$ cat config.mk
export PLATFORM = asap7
export DESIGN_NAME = seq_divider_param
export DESIGN_NICKNAME = d
export VERILOG_FILES = /design/src/rtl/seq_divider_param.sv
export SDC_FILE = /design/constraint.sdc
export NUM_CORES = 1
export LEC_CHECK = 0
export ABC_CLOCK_PERIOD_IN_PS = 463
export BUFFER_PORTS_ARGS = -buffer_cell BUFx4_ASAP7_75t_R
export CAP_MARGIN = 5
export CORE_AREA = 1 1 9.9 10.1
export CORNER = BC
export CTS_BUF_LIST = BUFx8_ASAP7_75t_R
export CTS_CLUSTER_DIAMETER = 30
export CTS_CLUSTER_SIZE = 24
export DETAILED_ROUTE_END_ITERATION = 10
export DIE_AREA = 0 0 10.9 11.1
export PLACE_DENSITY = 0.63
export RECOVER_POWER = 50
export SLEW_MARGIN = 40
export SYNTH_ARGS = -nofsm -noshare
export SYNTH_HDL_FRONTEND = slang
export SYNTH_SLANG_ARGS = --single-unit
$ cat constraint.sdc
# times in ps, capacitances in fF
create_clock -name clk -period 463 [get_ports clk]
set_input_delay 92.6 -clock clk [delete_from_list [all_inputs] [get_ports clk]]
set_output_delay 92.6 -clock clk [all_outputs]
set_load 1 [all_outputs]
$ cat src/rtl/seq_divider_param.sv
// Sequential restoring divider (DIV/MOD slow path) with a ripple add/sub core; optional signed mode via SEQ_DIV_SIGNED_EN.
// Latency: done is high size cycles after the accept edge; divide-by-zero completes in the cycle right after accept.
// Backpressure: none; start is only honoured in IDLE/DONE, ignored while busy, and requests are never queued.

// Ripple-carry adder/subtractor: select=1 inverts b, so with c_in=1 it computes a-b and c_out=1 means no borrow.
module adder_subtractor_param #(
  parameter int size = 8
) (
  input  logic [size-1:0] i_a,
  input  logic [size-1:0] i_b,
  input  logic            i_select,
  input  logic            i_c_in,
  output logic [size-1:0] o_sum,
  output logic            o_c_out
);

  logic [size:0]   w_carry;
  logic [size-1:0] w_b_eff;

  assign w_carry[0] = i_c_in;

  genvar gi;
  generate
    for (gi = 0; gi < size; gi++) begin : g_bit
      assign w_b_eff[gi]    = i_b[gi] ^ i_select;
      assign o_sum[gi]      = i_a[gi] ^ w_b_eff[gi] ^ w_carry[gi];
      assign w_carry[gi+1]  = (i_a[gi] & w_b_eff[gi]) | (i_a[gi] & w_carry[gi]) |
                              (w_b_eff[gi] & w_carry[gi]);
    end
  endgenerate

  assign o_c_out = w_carry[size];

endmodule

module seq_divider_param #(
  parameter int size = 8
) (
  input  logic            clk,
  input  logic            rst,
  input  logic            start,
`ifdef SEQ_DIV_SIGNED_EN
  input  logic            signed_op,
`endif
  input  logic [size-1:0] dividend,
  input  logic [size-1:0] divisor,
  output logic            busy,
  output logic            done,
  output logic [size-1:0] quotient,
  output logic [size-1:0] remainder,
  output logic            div_by_zero
);

  localparam int CW = $clog2(size);

  typedef enum logic [1:0] {
    S_IDLE = 2'd0,
    S_RUN  = 2'd1,
    S_DONE = 2'd2
  } state_t;

  state_t          r_state;
  state_t          w_state_nxt;

  logic [CW-1:0]   r_cnt;
  logic [size:0]   r_p;        // partial remainder, one guard bit wide
  logic [size-1:0] r_q;        // dividend bits shifting out / quotient bits shifting in
  logic [size-1:0] r_dvs;      // captured divisor magnitude
  logic            r_neg_q;    // negate quotient at completion
  logic            r_neg_r;    // negate remainder at completion
  logic [size-1:0] r_quo;
  logic [size-1:0] r_rem;
  logic            r_dbz;

  logic            w_sop;
  logic            w_accept;
  logic            w_last;
  logic            w_dvs_zero;
  logic            w_dvd_neg;
  logic            w_dvs_neg;
  logic [size-1:0] w_dvd_mag;
  logic [size-1:0] w_dvs_mag;
  logic [size:0]   w_p_shift;
  logic [size:0]   w_t;
  logic            w_c_out;
  logic [size:0]   w_p_nxt;
  logic [size-1:0] w_q_nxt;
  logic [size-1:0] w_rem_mag;
  logic [size-1:0] w_quo_fix;
  logic [size-1:0] w_rem_fix;

`ifdef SEQ_DIV_SIGNED_EN
  assign w_sop = signed_op;
`else
  assign w_sop = 1'b0;
`endif

  assign w_accept   = start && ((r_state == S_IDLE) || (r_state == S_DONE));
  assign w_last     = (r_state == S_RUN) && (r_cnt == CW'(size - 1));
  assign w_dvs_zero = (divisor == '0);

  // Signed operands are reduced to magnitudes; -2^(size-1) maps to itself, which is correct as unsigned.
  assign w_dvd_neg = w_sop & dividend[size-1];
  assign w_dvs_neg = w_sop & divisor[size-1];
  assign w_dvd_mag = w_dvd_neg ? ((~dividend) + 1'b1) : dividend;
  assign w_dvs_mag = w_dvs_neg ? ((~divisor) + 1'b1) : divisor;

  // One restoring step: shift next dividend bit into P, trial-subtract the divisor.
  assign w_p_shift = {r_p[size-1:0], r_q[size-1]};

  adder_subtractor_param #(
    .size (size + 1)
  ) u_sub (
    .i_a      (w_p_shift),
    .i_b      ({1'b0, r_dvs}),
    .i_select (1'b1),
    .i_c_in   (1'b1),
    .o_sum    (w_t),
    .o_c_out  (w_c_out)
  );

  assign w_p_nxt   = w_c_out ? w_t : w_p_shift;
  assign w_q_nxt   = {r_q[size-2:0], w_c_out};
  assign w_rem_mag = w_p_nxt[size-1:0];

  // Sign fix-up folds into the completion edge so signed mode costs no extra cycle.
  assign w_quo_fix = r_neg_q ? ((~w_q_nxt) + 1'b1) : w_q_nxt;
  assign w_rem_fix = r_neg_r ? ((~w_rem_mag) + 1'b1) : w_rem_mag;

  // Next-state logic: zero divisor bypasses RUN; DONE can re-accept so back-to-back requests keep their done pulse.
  always_comb begin
    w_state_nxt = r_state;
    case (r_state)
      S_IDLE: begin
        if (w_accept) begin
          w_state_nxt = w_dvs_zero ? S_DONE : S_RUN;
        end
      end
      S_RUN: begin
        if (w_last) begin
          w_state_nxt = S_DONE;
        end
      end
      S_DONE: begin
        w_state_nxt = S_IDLE;
        if (w_accept) begin
          w_state_nxt = w_dvs_zero ? S_DONE : S_RUN;
        end
      end
      default: w_state_nxt = S_IDLE;
    endcase
  end

  // State register; reset wins over everything, including an in-flight division.
  always_ff @(posedge clk) begin
    if (rst) begin
      r_state <= S_IDLE;
    end else begin
      r_state <= w_state_nxt;
    end
  end

  // Datapath: capture on accept, iterate in RUN, publish results only on a completion edge.
  always_ff @(posedge clk) begin
    if (rst) begin
      r_cnt   <= '0;
      r_p     <= '0;
      r_q     <= '0;
      r_dvs   <= '0;
      r_neg_q <= 1'b0;
      r_neg_r <= 1'b0;
      r_quo   <= '0;
      r_rem   <= '0;
      r_dbz   <= 1'b0;
    end else if (w_accept) begin
      r_cnt   <= '0;
      r_p     <= '0;
      r_q     <= w_dvd_mag;
      r_dvs   <= w_dvs_mag;
      r_neg_q <= w_dvd_neg ^ w_dvs_neg;
      r_neg_r <= w_dvd_neg;
      if (w_dvs_zero) begin
        r_quo <= '1;
        r_rem <= dividend;
        r_dbz <= 1'b1;
      end
    end else if (r_state == S_RUN) begin
      r_cnt <= r_cnt + 1'b1;
      r_p   <= w_p_nxt;
      r_q   <= w_q_nxt;
      if (w_last) begin
        r_quo <= w_quo_fix;
        r_rem <= w_rem_fix;
        r_dbz <= 1'b0;
      end
    end
  end

  assign busy        = (r_state == S_RUN);
  assign done        = (r_state == S_DONE);
  assign quotient    = r_quo;
  assign remainder   = r_rem;
  assign div_by_zero = r_dbz;

endmodule

== Word level (Yosys, flattened, before mapping) ==
Index checks and enable logic that the tools add are counted.
Cells by class
  reductions and logical operators: 10
  multiplexer cells: 20
  bitwise logic cells: 65
  equal/unequal tests: 6
  shift operators: 0
  $lt $le $gt $ge: 0
  add/sub/neg operators: 1
  multipliers: 0
  divide/modulo/power cells: 0
Operator list (count)
  two-way mux 8 bit: 11
  bitwise AND 1 bit: 23
  bitwise OR 1 bit: 18
  XOR 1 bit: 15
  NOT 1 bit: 9
  logical NOT 8 bit: 1
  two-way mux 2 bit: 4
  case mux 2 bit (3 select lines): 1
  two-way mux 1 bit: 4
  inequality test 2 x 1 -> 1 bit, second input constant: 2
  nonzero test 2 bit: 2
  adder 3 x 1 -> 3 bit, second input constant: 1
  equality test 3 bit, second input constant: 1
  AND reduction 3 bit: 1
  equality test 2 x 1 -> 1 bit, second input constant: 1
  equality test 2 bit, second input constant: 1
  logical AND 1 bit: 2
  logical NOT 2 bit: 1
  inequality test 2 bit, second input constant: 1
  AND reduction 2 bit: 1
  OR reduction 2 bit: 1
  logical OR 1 bit: 1
Word-level totals
  bits in latches: 0
  output and inout bits: 19
  input port bits: 19
  memories kept: 0
  logic and storage cells: 110
  bits in read-only memories: 0
  bits in writable memories: 0
  flip-flop bits (word level): 46

== Depth between registers and ports, before layout ==
Gate-level depths: netlist of the first run.
  depth after elaboration: 32
  depth in mapped cells: 19

== By module ==
From an unflattened synthesis of the first run, not the netlist that was laid out.
Unflattened totals
  cell total of the unflattened synthesis: 288
  area, all modules: 36.188 um2
Modules (own cells, without submodules)
  seq_divider_param: sequential area each 13.414 um2, cells each 251, area each 31.726 um2, times used 1
  adder_subtractor_param: sequential area each 0.000 um2, cells each 37, area each 4.461 um2, times used 1

== Worst setup path before layout of the first run ==
OpenSTA, ideal clock, no wires.
  kind: register to register
  start point: register r_dvs[0]
  end point: register r_p[4]
  data arrival time: 336.9 ps
  cell stages (with the launch flop): 20
  slack: 113.1 ps
  data required time: 450.0 ps
  cell sequence: DFFHQNx1 -> INVx1 -> AND2x2 -> FAx1 -> INVx1 -> FAx1 -> INVx1 -> FAx1 -> INVx1 -> FAx1 -> INVx1 -> FAx1 -> INVx1 -> FAx1 -> INVx1 -> MAJx2 -> NAND2x1 -> BUFx2 -> OA211x2 -> AOI211x1
On the way
  cells in the longest elaborated chain, start to end: 29
Ends and longest elaborated chain
  start: declaration: line 68  | logic [size-1:0] r_dvs;
  start signal: assignment: line 179  | r_dvs <= w_dvs_mag;
  NOT 1 bit (no source line) (*)
  bitwise AND 1 bit: line 27  | assign w_carry[gi+1] = (i_a[gi] & w_b_eff[gi]) | (i_a[gi] & w_carry[gi]) |
  bitwise OR 1 bit: line 27
  bitwise OR 1 bit (*): line 27
  bitwise AND 1 bit: line 27
  bitwise OR 1 bit: line 27
  bitwise OR 1 bit (*): line 27
  bitwise AND 1 bit: line 27
  [9 not listed]
  bitwise OR 1 bit (2 in a row): line 27
  bitwise AND 1 bit: line 27
  bitwise OR 1 bit (2 in a row): line 27
  bitwise AND 1 bit: line 27
  bitwise OR 1 bit (2 in a row): line 27
  bitwise AND 1 bit: line 27
  bitwise OR 1 bit (2 in a row): line 27
  two-way mux 8 bit (*): line 122  | assign w_p_nxt = w_c_out ? w_t : w_p_shift;
  end signal: assignment: line 189  | r_p <= w_p_nxt;
  end: declaration: line 66  | logic [size:0] r_p;
Mark *: on every way between the ends. The rest lies on a longest branch, timed or not.
A chain may end at the register's enable or synchronous reset.

== Worst setup path after layout of the first run ==
  start point: register r_dvs[0]
  end point: register r_p[1]
On the way
  cells in the longest elaborated chain, start to end: 29
Ends and longest elaborated chain (line)
  NOT 1 bit (no source line) (*)
  bitwise AND 1 bit: 27
  bitwise OR 1 bit: 27
  bitwise OR 1 bit (*): 27
  bitwise AND 1 bit: 27
  bitwise OR 1 bit (2 in a row): 27
  bitwise AND 1 bit: 27
  bitwise OR 1 bit (2 in a row): 27
  [7 not listed]
  bitwise OR 1 bit (2 in a row): 27
  bitwise AND 1 bit: 27
  bitwise OR 1 bit (2 in a row): 27
  bitwise AND 1 bit: 27
  bitwise OR 1 bit (2 in a row): 27
  bitwise AND 1 bit: 27
  bitwise OR 1 bit (2 in a row): 27
  two-way mux 8 bit (*): 122
Marked as above.

==> metrics list, run 1 <==
- Summing all multi-input logic gate instances after layout gives 17.00 sq um.
- DR DRC count: 0
- Reg2Reg Launch Point: r_dvs[0]
* TritonCTS buffer count: 5
- Reg-to-reg setup timing slack: 101 ps
- The slowest stage of the critical path is the DFFHQNx1_ASAP7_75t_R cell.
- Initial core utilization: 43.22%
- Proportion of register bits with asynchronous set or reset after synthesis: 0%
- For this design the top-level I/O count stands at 38.
- First-pass GRT wire length: 1071 microns
- Worst hold start: remainder[6]
* Clock-pin slew reported for the worst setup and hold paths after clock tree synthesis: 13 ps
- Power density cells: 9636 nW/um^2
* RSZ-0062 raised after global routing: no
- Library cells used by synthesis: 30
- Combinational cell fraction of total power: 25.9%
* Share of cells above drive strength 1: 36.88%
- Synth Cell Area: 34.10 sq um
- Cell Area, Placed: 38.70 sq um
* Layer carrying the most global-route usage: M2
* Total congestion overflow after global routing: 0
- Type of origin of the critical path: flop
- Internal power summed over all cells: 273.9 uW
- The synthesized design spends more area on one cell type than any other, namely DFFHQNx1_ASAP7_75t_R.
- Counting instances, the worst hold path has a depth of 2.
- Hold violation count in the final report: 0
- Ranking of synthesized cells by instance count: 51 x INVx1_ASAP7_75t_R, 46 x DFFHQNx1_ASAP7_75t_R, 25 x OA211x2_ASAP7_75t_R
- Primary flip-flop cell chosen by synthesis mapping: DFFHQNx1_ASAP7_75t_R
- The tree is rooted in a BUFx8_ASAP7_75t_R.
- Final net count: 325
- Post-CTS setup repair buffer count: 0
- Average wire per standard cell: 1.774 microns
- Across the VDD grid, the largest voltage drop is 0.002075 V.
- Global routing consumed, on the M3 layer, 12.89% of the routing resources.
* WP data arrival: 394 ps
- Counting every instance in the synthesized netlist gives 270.
- Entering global routing, the biggest net connects 26 pins.
* Period utilization: 78.18%
- DRC marker count from the first detailed-route iteration: 79
* Sequential group share of total power: 45.1%
- Max capacitance violation total: 0
* Clock tree from TritonCTS: built
* FF+latch area: 13.41 sq um
- # fillers: 421
- The die is 10.90 microns wide.
- The flow ran to the end, and the final reports show no timing, DRC or antenna violations.
* Area growth from synthesis to layout: 16.76%
* Placeable Area: 78.91 sq um
* Period minus WS final: 362.0 ps
* Leakage power total: 0.02323 uW
- Global routing consumed, on the M4 layer, 2.070% of the routing resources.
- Cell breakdown of the critical path: INVx1 > AND2x2 > FAx1 > INVx1 > FAx1 > INVx1 > FAx1 > INVx1 > FAx1 > INVx1 > FAx1 > INVx1 > FAx1 > INVx1 > MAJx2 > NAND2x1 > OA211x2 > AOI211x1
- Highest achievable clock rate: 2762 MHz
* Net Switching: 109.8 uW
- The die covers 121.0 sq um.
* CTS sink cnt: 46
- Most used cell, CP: INVx1_ASAP7_75t_R
* R2R Path End: r_p[1]
- The average instance in the mapped netlist occupies 0.1263 sq um.
- Counting flops and latches in the post-synthesis netlist gives 46.
* Worst hold-check path type: reg2reg
- Maximum clock path buffer count: 2
- Via count of the first global-routing pass: 2297
- The share of total power dissipated in the clock network is 28.9%.
- M2 track utilization from global routing: 15.92%
* Max Transition Viols Final: 0
- By instance count, the leading cell after synthesis is INVx1_ASAP7_75t_R.
- Ratio of routed vias to standard cells: 6.450
- Pin slew with the least headroom to its limit: 133.1 ps
* Largest cells by area after synthesis: DFFHQNx1_ASAP7_75t_R 39%, OA211x2_ASAP7_75t_R 8.6%, INVx1_ASAP7_75t_R 6.5%
* Vias post-DR: 2367
- Insertion delay to the later sink of the worst-skew pair: 37 ps
- For hold timing, the worst endpoint is remainder[6].
* Worst clock skew: 2.047 ps
- Share of the synthesized area in the top cell type: 39.33%
* Post-DP HPWL: 472.4 microns
- In this design, the stage delay of the slowest critical-path cell is 45 ps.
* Post-synthesis net count: 295
- Number of diodes: 0
- # H-tree levels: 2
* Crit. End Element: flop
* Setup Crit Path Kind: reg2reg
- Of the synthesized area, sequential elements account for 39.33%.
* Switching share of power: 28.61%
- In this run the worst path has a maximum fanout of 13.
- For the worst flop-to-flop path, the logic depth is 18.
* Synthesis Warnings: 1
- Remaining max-slew budget at the tightest pin: 58.39%
- Row generation in the floorplan step produced 33 rows.
- Input and output buffers added on the ports amount to 37.
- Weighted congestion reported at the end of routability-driven placement: 0.5583
- Data on the critical path is required at its endpoint by 495 ps.
* Design Area, Final: 39.82 sq um
* Sum Neg Setup Slack: 0 ps
- Residual antenna-violating net count after detailed routing: 0
- Total wire length after detailed routing: 651 microns
- Hold repair after CTS inserted 0 buffers.
- The first detailed-routing pass ran for 4 iterations.
- Setup violations remaining at the end of the flow were counted as 0.
- The die is 11.10 microns tall.
* All-layer global routing usage: 6.782%
- # resized after CTS: 0
critical path, delay by kind of cell (launching register included):
family	cells	cell delay (ps)
simple gates	2	51
fa+ha+maj	7	136
compound gates	2	38
buf+inv	7	85
flops	1	44
how the worst max path moves through the flow:
| stage | start | end | depth (start not counted) |
|---|---|---|---|
| CTS | r_dvs[0] | r_p[1] | 18 |
| detailed placement | r_dvs[0] | r_p[4] | 18 |
| global placement | r_dvs[0] | r_p[5] | 18 |
| floorplan | r_dvs[0] | r_p[4] | 19 |
| finish | r_dvs[0] | r_p[1] | 18 |
| global route | r_dvs[0] | r_p[4] | 18 |
power by group through the flow:
stage / Combinational (uW) / Sequential, uW / Clock [uW]
floorplan: 84.5 / 175 / 0
global placement: 99.5 / 178 / 0
detailed placement: 99.6 / 178 / 0
CTS: 99.9 / 173 / 112
global route: 104 / 174 / 115
finish: 99.5 / 173 / 111
sequential cells by signal, summed over array words and instances, names as in the netlist:
register,cells
quotient,8
r_dvs,8
r_p,8
r_q,8
remainder,8
r_cnt,3
r_state,2
div_by_zero,1
placed cells by master (no fill, tap or decap):
cell / count
OA31x2_ASAP7_75t_R: 1
OAI21x1_ASAP7_75t_R: 7
OA22x2_ASAP7_75t_R: 2
OA211x2_ASAP7_75t_R: 25
AOI21x1_ASAP7_75t_R: 2
AO21x1_ASAP7_75t_R: 14
OA21x2_ASAP7_75t_R: 10
NAND2x2_ASAP7_75t_R: 1
NAND2x1_ASAP7_75t_R: 8
AO221x1_ASAP7_75t_R: 7
AO21x2_ASAP7_75t_R: 2
OR2x2_ASAP7_75t_R: 10
BUFx8_ASAP7_75t_R: 6
INVx1_ASAP7_75t_R: 52
XNOR2x2_ASAP7_75t_R: 1
AND2x2_ASAP7_75t_R: 7
FAx1_ASAP7_75t_R: 6
MAJx2_ASAP7_75t_R: 1
AO32x1_ASAP7_75t_R: 5
AND3x1_ASAP7_75t_R: 5
OR3x2_ASAP7_75t_R: 1
NOR2x1_ASAP7_75t_R: 13
AOI211x1_ASAP7_75t_R: 7
OR3x1_ASAP7_75t_R: 15
INVx2_ASAP7_75t_R: 7
BUFx2_ASAP7_75t_R: 1
DFFHQNx1_ASAP7_75t_R: 46
BUFx4_ASAP7_75t_R: 36
AOI221x1_ASAP7_75t_R: 1
OR4x1_ASAP7_75t_R: 2
per-layer routing:
metal	vias up	part of all wire (%)	wire length (microns)
M7	-	0	0
M6	0	0	0
M5	0	3.5	23
M4	33	6.3	41
M3	107	47	309
M2	1271	42	276
M1	956	-	-
per-stage QoR:
step	cells	total power (uW)	util (%)	hold slack [ps]	setup slack, ps
after floorplan	270	259.9	-	40.68	113.1
after global routing	367	393.5	50.46	45.17	79.87
after detailed placement	359	277.4	49.04	42.99	96.78
after global placement	359	277.4	49.04	43.07	101.2
final	367	383.7	50.46	43.22	101.0
after CTS	367	384.9	50.50	43.67	100.2
kinds of logic (layout without fill, tap and decap cells):
logic type | count (synthesis) | count (layout) | synth area share [%]
AO/OA/AOI/OAI | 83 | 83 | 29.20
buffers and inverters | 71 | 102 | 10.82
adder cells (fa/ha/maj) | 7 | 7 | 3.976
XOR/XNOR | 1 | 1 | 0.4703
AND/OR/NAND/NOR | 62 | 62 | 16.20
flip-flops | 46 | 46 | 39.33
area by class of cell:
type / instances / share of cell area [%]
sequential: 46 / 33.69
multi-input combinational: 153 / 42.70
tap: 66 / 4.833
clock inverter: 2 / 0.2563
timing repair buffer: 37 / 9.410
clock buffer: 6 / 2.636
inverter: 57 / 6.481
Note: power is estimated with default switching activity, not from simulation.
==> run 2, diff against run 1 <==
ABC_AREA = 1   (was not set)
ABC_CLOCK_PERIOD_IN_PS = 350   (was 463)
CORE_AREA = 1 1 10.3 10.5   (was 1 1 9.9 10.1)
DIE_AREA = 0 0 11.3 11.5   (was 0 0 10.9 11.1)
clock period = 350 ps   (was 463 ps; I/O delays follow)
==> metrics list, run 2 <==
- Sum Neg Setup Slack: 0 ps (unchanged)
- The area taken by multi-input logic gates is 20.44 sq um (was 17.00 sq um).
- The half-perimeter wire length of the detailed placement result is 501.9 microns (was 472.4 microns).
* Worst Hold Margin: 36.18 ps (was 43.22 ps)
* Max Transition Viols Final: 0 (unchanged)
* Hold violation count in the final report: 0 (unchanged)
- The die height came to 11.50 microns (was 11.10 microns).
* WP data arrival: 371 ps (was 394 ps)
- The number of placed instances with taps included came to 405 (was 359).
- Ranking of synthesized cells by instance count: 51 x INVx1_ASAP7_75t_R, 46 x DFFHQNx1_ASAP7_75t_R, 36 x NAND2x1_ASAP7_75t_R (was 51 x INVx1_ASAP7_75t_R, 46 x DFFHQNx1_ASAP7_75t_R, 25 x OA211x2_ASAP7_75t_R).
- The clock-pin slew on the worst setup and hold paths came to 15 ps (was 13 ps).
- The total vias in the final route was 2482 (was 2367).
* Setup violators final: 0 (unchanged)
* Reg2Reg Launch Point: r_q[7] (was r_dvs[0])
* Status: completed (unchanged)
- The buffer levels on the longest clock path was 2 (unchanged).
- Remaining max-slew budget at the tightest pin: 54.12% (was 58.39%)
- Library cells used by synthesis: 24 (was 30)
* Largest net degree at the start of global routing: 28 (was 26)
- Number of diodes: 0 (unchanged)
* Cell taking the most area after synthesis: DFFHQNx1_ASAP7_75t_R (unchanged)
- Hold_buf cts: 0 (unchanged)
- Flip-flop and latch count after synthesis: 46 (unchanged)
* Via count of the first global-routing pass: 2359 (was 2297)
* CTS sink cnt: 46 (unchanged)
- Post-synthesis net count: 333 (was 295)
- Max capacitance violation total: 0 (unchanged)
- Period utilization: 97.54% (was 78.18%)
- The worst clock skew came to 2.334 ps (was 2.047 ps).
- Register-to-Register Path Depth: 20 (was 18)
- The number of search-and-repair iterations in the first detailed-routing pass was 2 (was 4).
* Highest achievable clock rate: 2929 MHz (was 2762 MHz)
* PortBufs: 37 (unchanged)
* First-pass GRT wire length: 1100 microns (was 1071 microns)
* Proportion of register bits with asynchronous set or reset after synthesis: 0% (unchanged)
* Worst setup path startpoint: r_q[7] (was r_dvs[0])
- Most common cell in the netlist: INVx1_ASAP7_75t_R (unchanged)
* Commonest non-fill, non-tap cell in the layout: INVx1_ASAP7_75t_R (unchanged)
- R2R Path End: remainder[7] (was r_p[1])
* Weighted congestion reported at the end of routability-driven placement: 0.5257 (was 0.5583)
- The number of non-filler instances in the completed layout came to 415 (was 367).
* # H-tree levels: 2 (unchanged)
* Worst-case vdd ir drop: 0.003812 V (was 0.002075 V)
* PnR Total Power: 518.6 uW (was 383.7 uW)
* Insertion delay to the later sink of the worst-skew pair: 38 ps (was 37 ps)
- The number of nets in the finished design was 371 (was 325).
- Share of the synthesized area in the top cell type: 35.78% (was 39.33%)
* Full die area: 130.0 sq um (was 121.0 sq um)
- The number of standard-cell rows in the floorplan came to 34 (was 33).
* Average wire per standard cell: 1.610 microns (was 1.774 microns)
- The register-to-register setup slack came to 9 ps (was 101 ps).
- The number of buffers inserted during clock tree synthesis came to 5 (unchanged).
* Period minus WS final: 341.4 ps (was 362.0 ps)
- Leakage power total: 0.02773 uW (was 0.02323 uW)
- The TritonCTS clock tree is built (unchanged).
- The element type at the critical path start is a flop (unchanged).
- Crit. End Element: flop (unchanged)
* Synthesis Warnings: 1 (unchanged)
* Buffer type at the clock tree root: BUFx8_ASAP7_75t_R (unchanged)
* Top-level I/O count: 38 (unchanged)
- The per-instance average area after synthesis came to 0.1217 sq um (was 0.1263 sq um).
- Width of the die: 11.30 microns (was 10.90 microns)
- All-layer global routing usage: 6.578% (was 6.782%)
- Primary flip-flop cell chosen by synthesis mapping: DFFHQNx1_ASAP7_75t_R (unchanged)
- Share of cells above drive strength 1: 26.51% (was 36.88%)
* Largest cells by area after synthesis: DFFHQNx1_ASAP7_75t_R 36%, NAND2x1_ASAP7_75t_R 8.4%, NOR2x1_ASAP7_75t_R 8.2% (was DFFHQNx1_ASAP7_75t_R 39%, OA211x2_ASAP7_75t_R 8.6%, INVx1_ASAP7_75t_R 6.5%)
- Data required time at the worst endpoint: 380 ps (was 495 ps)
- The initial core utilization came to 44.22% (was 43.22%).
- Synth Cell Area: 37.49 sq um (was 34.10 sq um)
* Post-synthesis sequential area ratio: 35.78% (was 39.33%)
* Worst hold-check path type: reg2reg (unchanged)
- Design Area, Final: 43.92 sq um (was 39.82 sq um)
- Most frequent cells in the layout: 50 x INVx1_ASAP7_75t_R, 46 x DFFHQNx1_ASAP7_75t_R, 37 x NAND2x1_ASAP7_75t_R (was 52 x INVx1_ASAP7_75t_R, 46 x DFFHQNx1_ASAP7_75t_R, 36 x BUFx4_ASAP7_75t_R)
- Highest fanout seen on the critical path: 3 (was 13)
- DR DRC count: 0 (unchanged)
- RSZ-0062 raised after global routing: yes (was no).
- The fill cell total of the finished layout is 475 (was 421).
- The layout overhead on the synthesized area is 17.15% (was 16.76%).
* Total congestion overflow after global routing: 0 (unchanged)
- Cell count after synthesis: 308 (was 270)
- The area of the placeable core was 84.77 sq um (was 78.91 sq um).
- The endpoint of the worst setup timing path was remainder[7] (was r_p[1]).
- The slew at the pin closest to its max-slew limit came to 146.8 ps (was 133.1 ps).
- DRC marker count from the first detailed-route iteration: 38 (was 79)
- Power density cells: 11810 nW/um^2 (was 9636 nW/um^2)
- The total wire length was 668 microns (was 651 microns).
* FF+latch area: 13.41 sq um (unchanged)
- The class of the most critical setup path is reg2reg (unchanged).
- Ratio of routed vias to standard cells: 5.981 (was 6.450)
* Residual antenna-violating net count after detailed routing: 0 (unchanged)
- The placed standard-cell area was 42.53 sq um (was 38.70 sq um).
==> run 2: cell types whose count changed in the layout (fill, tap and decap cells not counted), sizes merged, moves of 10 or more <==
cell / delta
OAI21: +13
OA21: +11
NOR2: +24
OR2: -10
NAND2: +30
OR3: -16
OA211: -22
AOI21: +21
==> run 2: what timing repair did <==
item / in CTS / in global routing
setup endpoints to repair: 0 / 8
setup buffers: 0 / 1
resized for setup: 0 / 5
==> run 2: worst min-delay path by stage <==
stage                      from          end  cells after the start
floorplan           quotient[1]  quotient[1]                      1
global placement    quotient[5]  quotient[5]                      1
detailed placement  quotient[2]  quotient[2]                      1
CTS                 quotient[2]  quotient[2]                      1
global route        quotient[4]  quotient[4]                      1
finish              quotient[4]  quotient[4]                      1
==> run 2: critical path, cell delays in order, from the launching register on <==
cell                  delay, ps
DFFHQNx1_ASAP7_75t_R         42
INVx2_ASAP7_75t_R            10
NOR2x1_ASAP7_75t_R           10
FAx1_ASAP7_75t_R             17
INVx1_ASAP7_75t_R            12
FAx1_ASAP7_75t_R             16
INVx1_ASAP7_75t_R            12
FAx1_ASAP7_75t_R             16
INVx1_ASAP7_75t_R            12
FAx1_ASAP7_75t_R             16
INVx1_ASAP7_75t_R            12
FAx1_ASAP7_75t_R             16
INVx1_ASAP7_75t_R            13
FAx1_ASAP7_75t_R             29
BUFx3_ASAP7_75t_R            22
XNOR2x2_ASAP7_75t_R          25
NAND2x1_ASAP7_75t_R           8
NAND2x1_ASAP7_75t_R          11
OAI21x1_ASAP7_75t_R          11
NOR2x1_ASAP7_75t_R           11
NOR2x1_ASAP7_75t_R            9
==> run 2: per-layer routing <==
| metal | wire length (microns) | track usage (%) | share of wire, % | vias to the layer above |
|---|---|---|---|---|
| M1 | - | - | - | 1028 |
| M5 | 20 | 1.931 | 3.0 | 0 |
| M3 | 300 | 12.01 | 45 | 90 |
| M6 | 0 | 0 | 0 | 0 |
| M2 | 298 | 16.08 | 45 | 1345 |
| M4 | 48 | 2.431 | 7.2 | 19 |
| M7 | 0 | 0 | 0 | - |
==> run 2: metrics by stage <==
stage                     util (%)  setup WS, ps
after detailed placement     50.17         2.770
after CTS                    51.57         6.668
final                        51.81         8.619
after floorplan                  -        -20.76
after global placement       50.17         5.182
after global routing         51.81        -5.533
==> run 2: final cells by class <==
type,instances,area share (%)
sequential,46,30.54
clock inverter,3,0.6972
timing repair buffer,44,10.19
tap,68,4.515
clock buffer,5,1.992
multi-input combinational,195,46.55
inverter,54,5.511
==> run 2: report_power, final <==
group	switching, uW	internal, uW
Sequential	6.85	212
Clock	78.8	71.9
Combinational	86.4	62.9
Total	172	347
==> run 2: cell families (layout without fill, tap and decap cells) <==
logic type,after synthesis,count (layout),synth area share (%)
flops,46,46,35.78
simple gates,98,99,25.20
compound gates,87,87,24.70
buf+inv,68,106,9.763
fa+ha+maj,6,6,3.267
xor+xnor,3,3,1.284
==> run 3, diff against run 2 <==
CAP_MARGIN = 30   (was 5)
RECOVER_POWER = not set   (was 50)
==> metrics list, run 3 (same netlist as run 2, synthesis figures left out) <==
- Status: completed (unchanged)
- The first-pass GRT wire length was 1100 microns (unchanged).
- Area growth from synthesis to layout: 17.54% (was 17.15%)
- Hold violation count in the final report: 0 (unchanged)
- The antenna diode count was 0 (unchanged).
- Sequential group share of total power: 42.1% (about the same)
* Most frequent cells in the layout: 50 x INVx1_ASAP7_75t_R, 46 x DFFHQNx1_ASAP7_75t_R, 37 x BUFx4_ASAP7_75t_R (was 50 x INVx1_ASAP7_75t_R, 46 x DFFHQNx1_ASAP7_75t_R, 37 x NAND2x1_ASAP7_75t_R)
- Final setup margin: 8.682 ps (was 8.619 ps)
* Type of origin of the critical path: flop (unchanged)
- Endpoint with the worst hold slack: quotient[4] (unchanged)
- Register-to-Register Path Depth: 20 (unchanged)
- Setup Crit Path Kind: reg2reg (unchanged)
- The longest individual stage delay on the worst path was 42 ps (about the same).
* Length of routed M4 wiring: 51 microns (was 48 microns)
- Full die area: 130.0 sq um (unchanged)
- Max Transition Viols Final: 0 (unchanged)
* WP data arrival: 371 ps (about the same)
- The kind of path behind the tightest hold check was reg2reg (unchanged).
- Average wire per standard cell: 1.607 microns (was 1.610 microns)
- The total net switching power is 172.4 uW (was 172.1 uW).
- Crit. End Element: flop (unchanged)
* DP Worst Slack: 2.770 ps (unchanged)
* Max capacitance violation total: 0 (unchanged)
- RSZ-0062 raised after global routing: yes (unchanged).
* M3 wirelength from detailed routing: 299 microns (was 300 microns)
* Residual antenna-violating net count after detailed routing: 0 (unchanged)
- The portion of total power attributed to combinational logic came to 28.9% (was 28.8%).
* Cell with the largest stage delay on the worst path: DFFHQNx1_ASAP7_75t_R (unchanged)
- The total leakage power came to 0.02792 uW (was 0.02773 uW).
- Worst-case vdd ir drop: 0.003812 V (about the same)
- The placer congestion estimate is 0.5257 (unchanged).
* Worst hold start: quotient[4] (unchanged)
- The library cell used as clock root buffer was BUFx8_ASAP7_75t_R (unchanged).
- The clock-pin slew on the worst setup and hold paths is 15 ps (about the same).
* Clk pwr share: 29.0% (was 29.1%)
- The buffer levels on the longest clock path was 2 (unchanged).
- Highest fanout seen on the critical path: 3 (unchanged)
- Top-level I/O count: 38 (unchanged)
* Data required time at the worst endpoint: 380 ps (about the same)
- Total wire length after detailed routing: 667 microns (was 668 microns)
- Cell breakdown of the critical path: INVx2 > NOR2x1 > FAx1 > INVx1 > FAx1 > INVx1 > FAx1 > INVx1 > FAx1 > INVx1 > FAx1 > INVx1 > FAx1 > BUFx3 > XNOR2x2 > NAND2x1 > NAND2x1 > OAI21x1 > NOR2x1 > NOR2x1 (unchanged).
- Die height: 11.50 microns (unchanged)
- Reg-to-reg setup timing slack: 9 ps (about the same)
- DR DRC count: 0 (unchanged)
* Post-placement cell count: 405 (unchanged)
- The overall global routing resource usage is 6.578% (unchanged).
- Sum Neg Setup Slack: 0 ps (unchanged)
- Worst clock skew: 2.355 ps (was 2.334 ps)
- TritonCTS buffer count: 5 (unchanged)
- The count of input and output buffers came to 37 (unchanged).
- Most used cell, CP: FAx1_ASAP7_75t_R (unchanged)
- The achievable clock frequency was 2930 MHz (was 2929 MHz).
- The clock insertion delay at the later pin of the skew report was 38 ps (about the same).
- The relative slew slack is 54.73% (was 54.12%).
- Placeable Area: 84.77 sq um (unchanged)
- Row count: 34 (unchanged)
* Reg2Reg Launch Point: r_q[7] (unchanged)
* R2R Path End: remainder[7] (unchanged)
- The clock sink count came to 46 (unchanged).
- The leading cell type in the layout, fill and taps excluded was INVx1_ASAP7_75t_R (unchanged).
- Internal power summed over all cells: 346.9 uW (was 346.5 uW)
- Pin slew with the least headroom to its limit: 144.9 ps (was 146.8 ps)
- Setup violators final: 0 (unchanged)
* DRC marker count from the first detailed-route iteration: 33 (was 38)
- Period utilization: 97.52% (was 97.54%)
- The half-perimeter wire length of the detailed placement result came to 501.9 microns (unchanged).
- Ratio of routed vias to standard cells: 5.959 (was 5.981)
- The cell family contributing the most delay on the critical path was adder cells (unchanged).
- The TritonCTS clock tree is built (unchanged).
* Via count of the first global-routing pass: 2359 (unchanged)
* Vias post-DR: 2473 (was 2482)
- Width of the die: 11.30 microns (unchanged)
* Share of cells above drive strength 1: 26.80% (was 26.51%)
- PnR Total Power: 519.3 uW (was 518.6 uW)
* Initial core utilization: 44.22% (unchanged)
- Hold Path Depth: 1 (unchanged)
- Period minus WS final: 341.3 ps (was 341.4 ps)
* Pre-antenna DRT Iters: 2 (unchanged)
* Max layer used: M5 (unchanged)
- The pin count of the biggest net entering global routing came to 28 (unchanged).
* Non-filler instance count after layout: 415 (unchanged)
- # H-tree levels: 2 (unchanged)
- Power density cells: 11780 nW/um^2 (was 11810 nW/um^2)
- Hold_buf cts: 0 (unchanged)
* # fillers: 473 (was 475)
* Switching share of power: 33.19% (was 33.18%)
- The number of nets in the finished design is 371 (unchanged).
* M2 wire length: 295 microns (was 298 microns)
- The number of buffers and inverters on the critical path was 7 (unchanged).
- The leftover overflow at the end of global routing is 0 (unchanged).
[run 3: cell count changes in the layout (fill, tap and decap cells not counted)]
cell,change
AND2x2_ASAP7_75t_R,-1
AND2x4_ASAP7_75t_R,+1
BUFx2_ASAP7_75t_R,-1
BUFx4_ASAP7_75t_R,+1
NAND2x1_ASAP7_75t_R,-1
NAND2x2_ASAP7_75t_R,+1
[run 3: per-layer routing]
metal	vias up	GRT usage, %
M1	1028	-
M2	1333	16.08
M3	93	12.01
M4	19	2.431
M5	0	1.931
M6	0	0
M7	-	0
[run 3: repair_timing]
| action | in CTS | in global routing |
|---|---|---|
| endpoints found under the setup margin | 0 | 8 |
| gates resized for setup | 0 | 5 |
| setup buffers | 0 | 1 |
[run 3: how the worst max path moves through the flow]
| stage | start | endpoint | depth (start not counted) |
|---|---|---|---|
| 5_1_grt | r_q[7] | remainder[7] | 20 |
| 2_1_floorplan | r_q[7] | remainder[1] | 19 |
| 3_3_place_gp | r_q[7] | remainder[7] | 20 |
| 6_report | r_q[7] | remainder[7] | 20 |
| 4_1_cts | r_q[7] | remainder[7] | 20 |
| 3_5_place_dp | r_q[7] | remainder[7] | 20 |
[run 3: final cells by class]
class                      count  area, sq um  area share [%]
multi-input combinational    195        20.56           46.66
sequential                    46        13.41           30.44
timing repair buffer          44        4.505           10.23
inverter                      54        2.420           5.493
tap                           68        1.983           4.500
clock buffer                   5       0.8748           1.985
clock inverter                 3       0.3062          0.6949
[run 3: power groups by stage]
| stage | sequential, uW | clock [uW] | combinational [uW] |
|---|---|---|---|
| after detailed placement | 225 | 0 | 144 |
| final | 219 | 151 | 150 |
| after global placement | 225 | 0 | 144 |
| after floorplan | 224 | 0 | 126 |
| after CTS | 219 | 152 | 145 |
| after global routing | 219 | 158 | 157 |
[run 3: metrics by stage]
| step | instance area, sq um | utilization, % | hold WS (ps) |
|---|---|---|---|
| after detailed placement | 42.53 | 50.17 | 36.17 |
| after global routing | 44.06 | 51.98 | 37.51 |
| after CTS | 43.71 | 51.57 | 36.44 |
| after floorplan | 37.50 | - | 35.12 |
| after global placement | 42.53 | 50.17 | 35.97 |
| final | 44.06 | 51.98 | 36.17 |
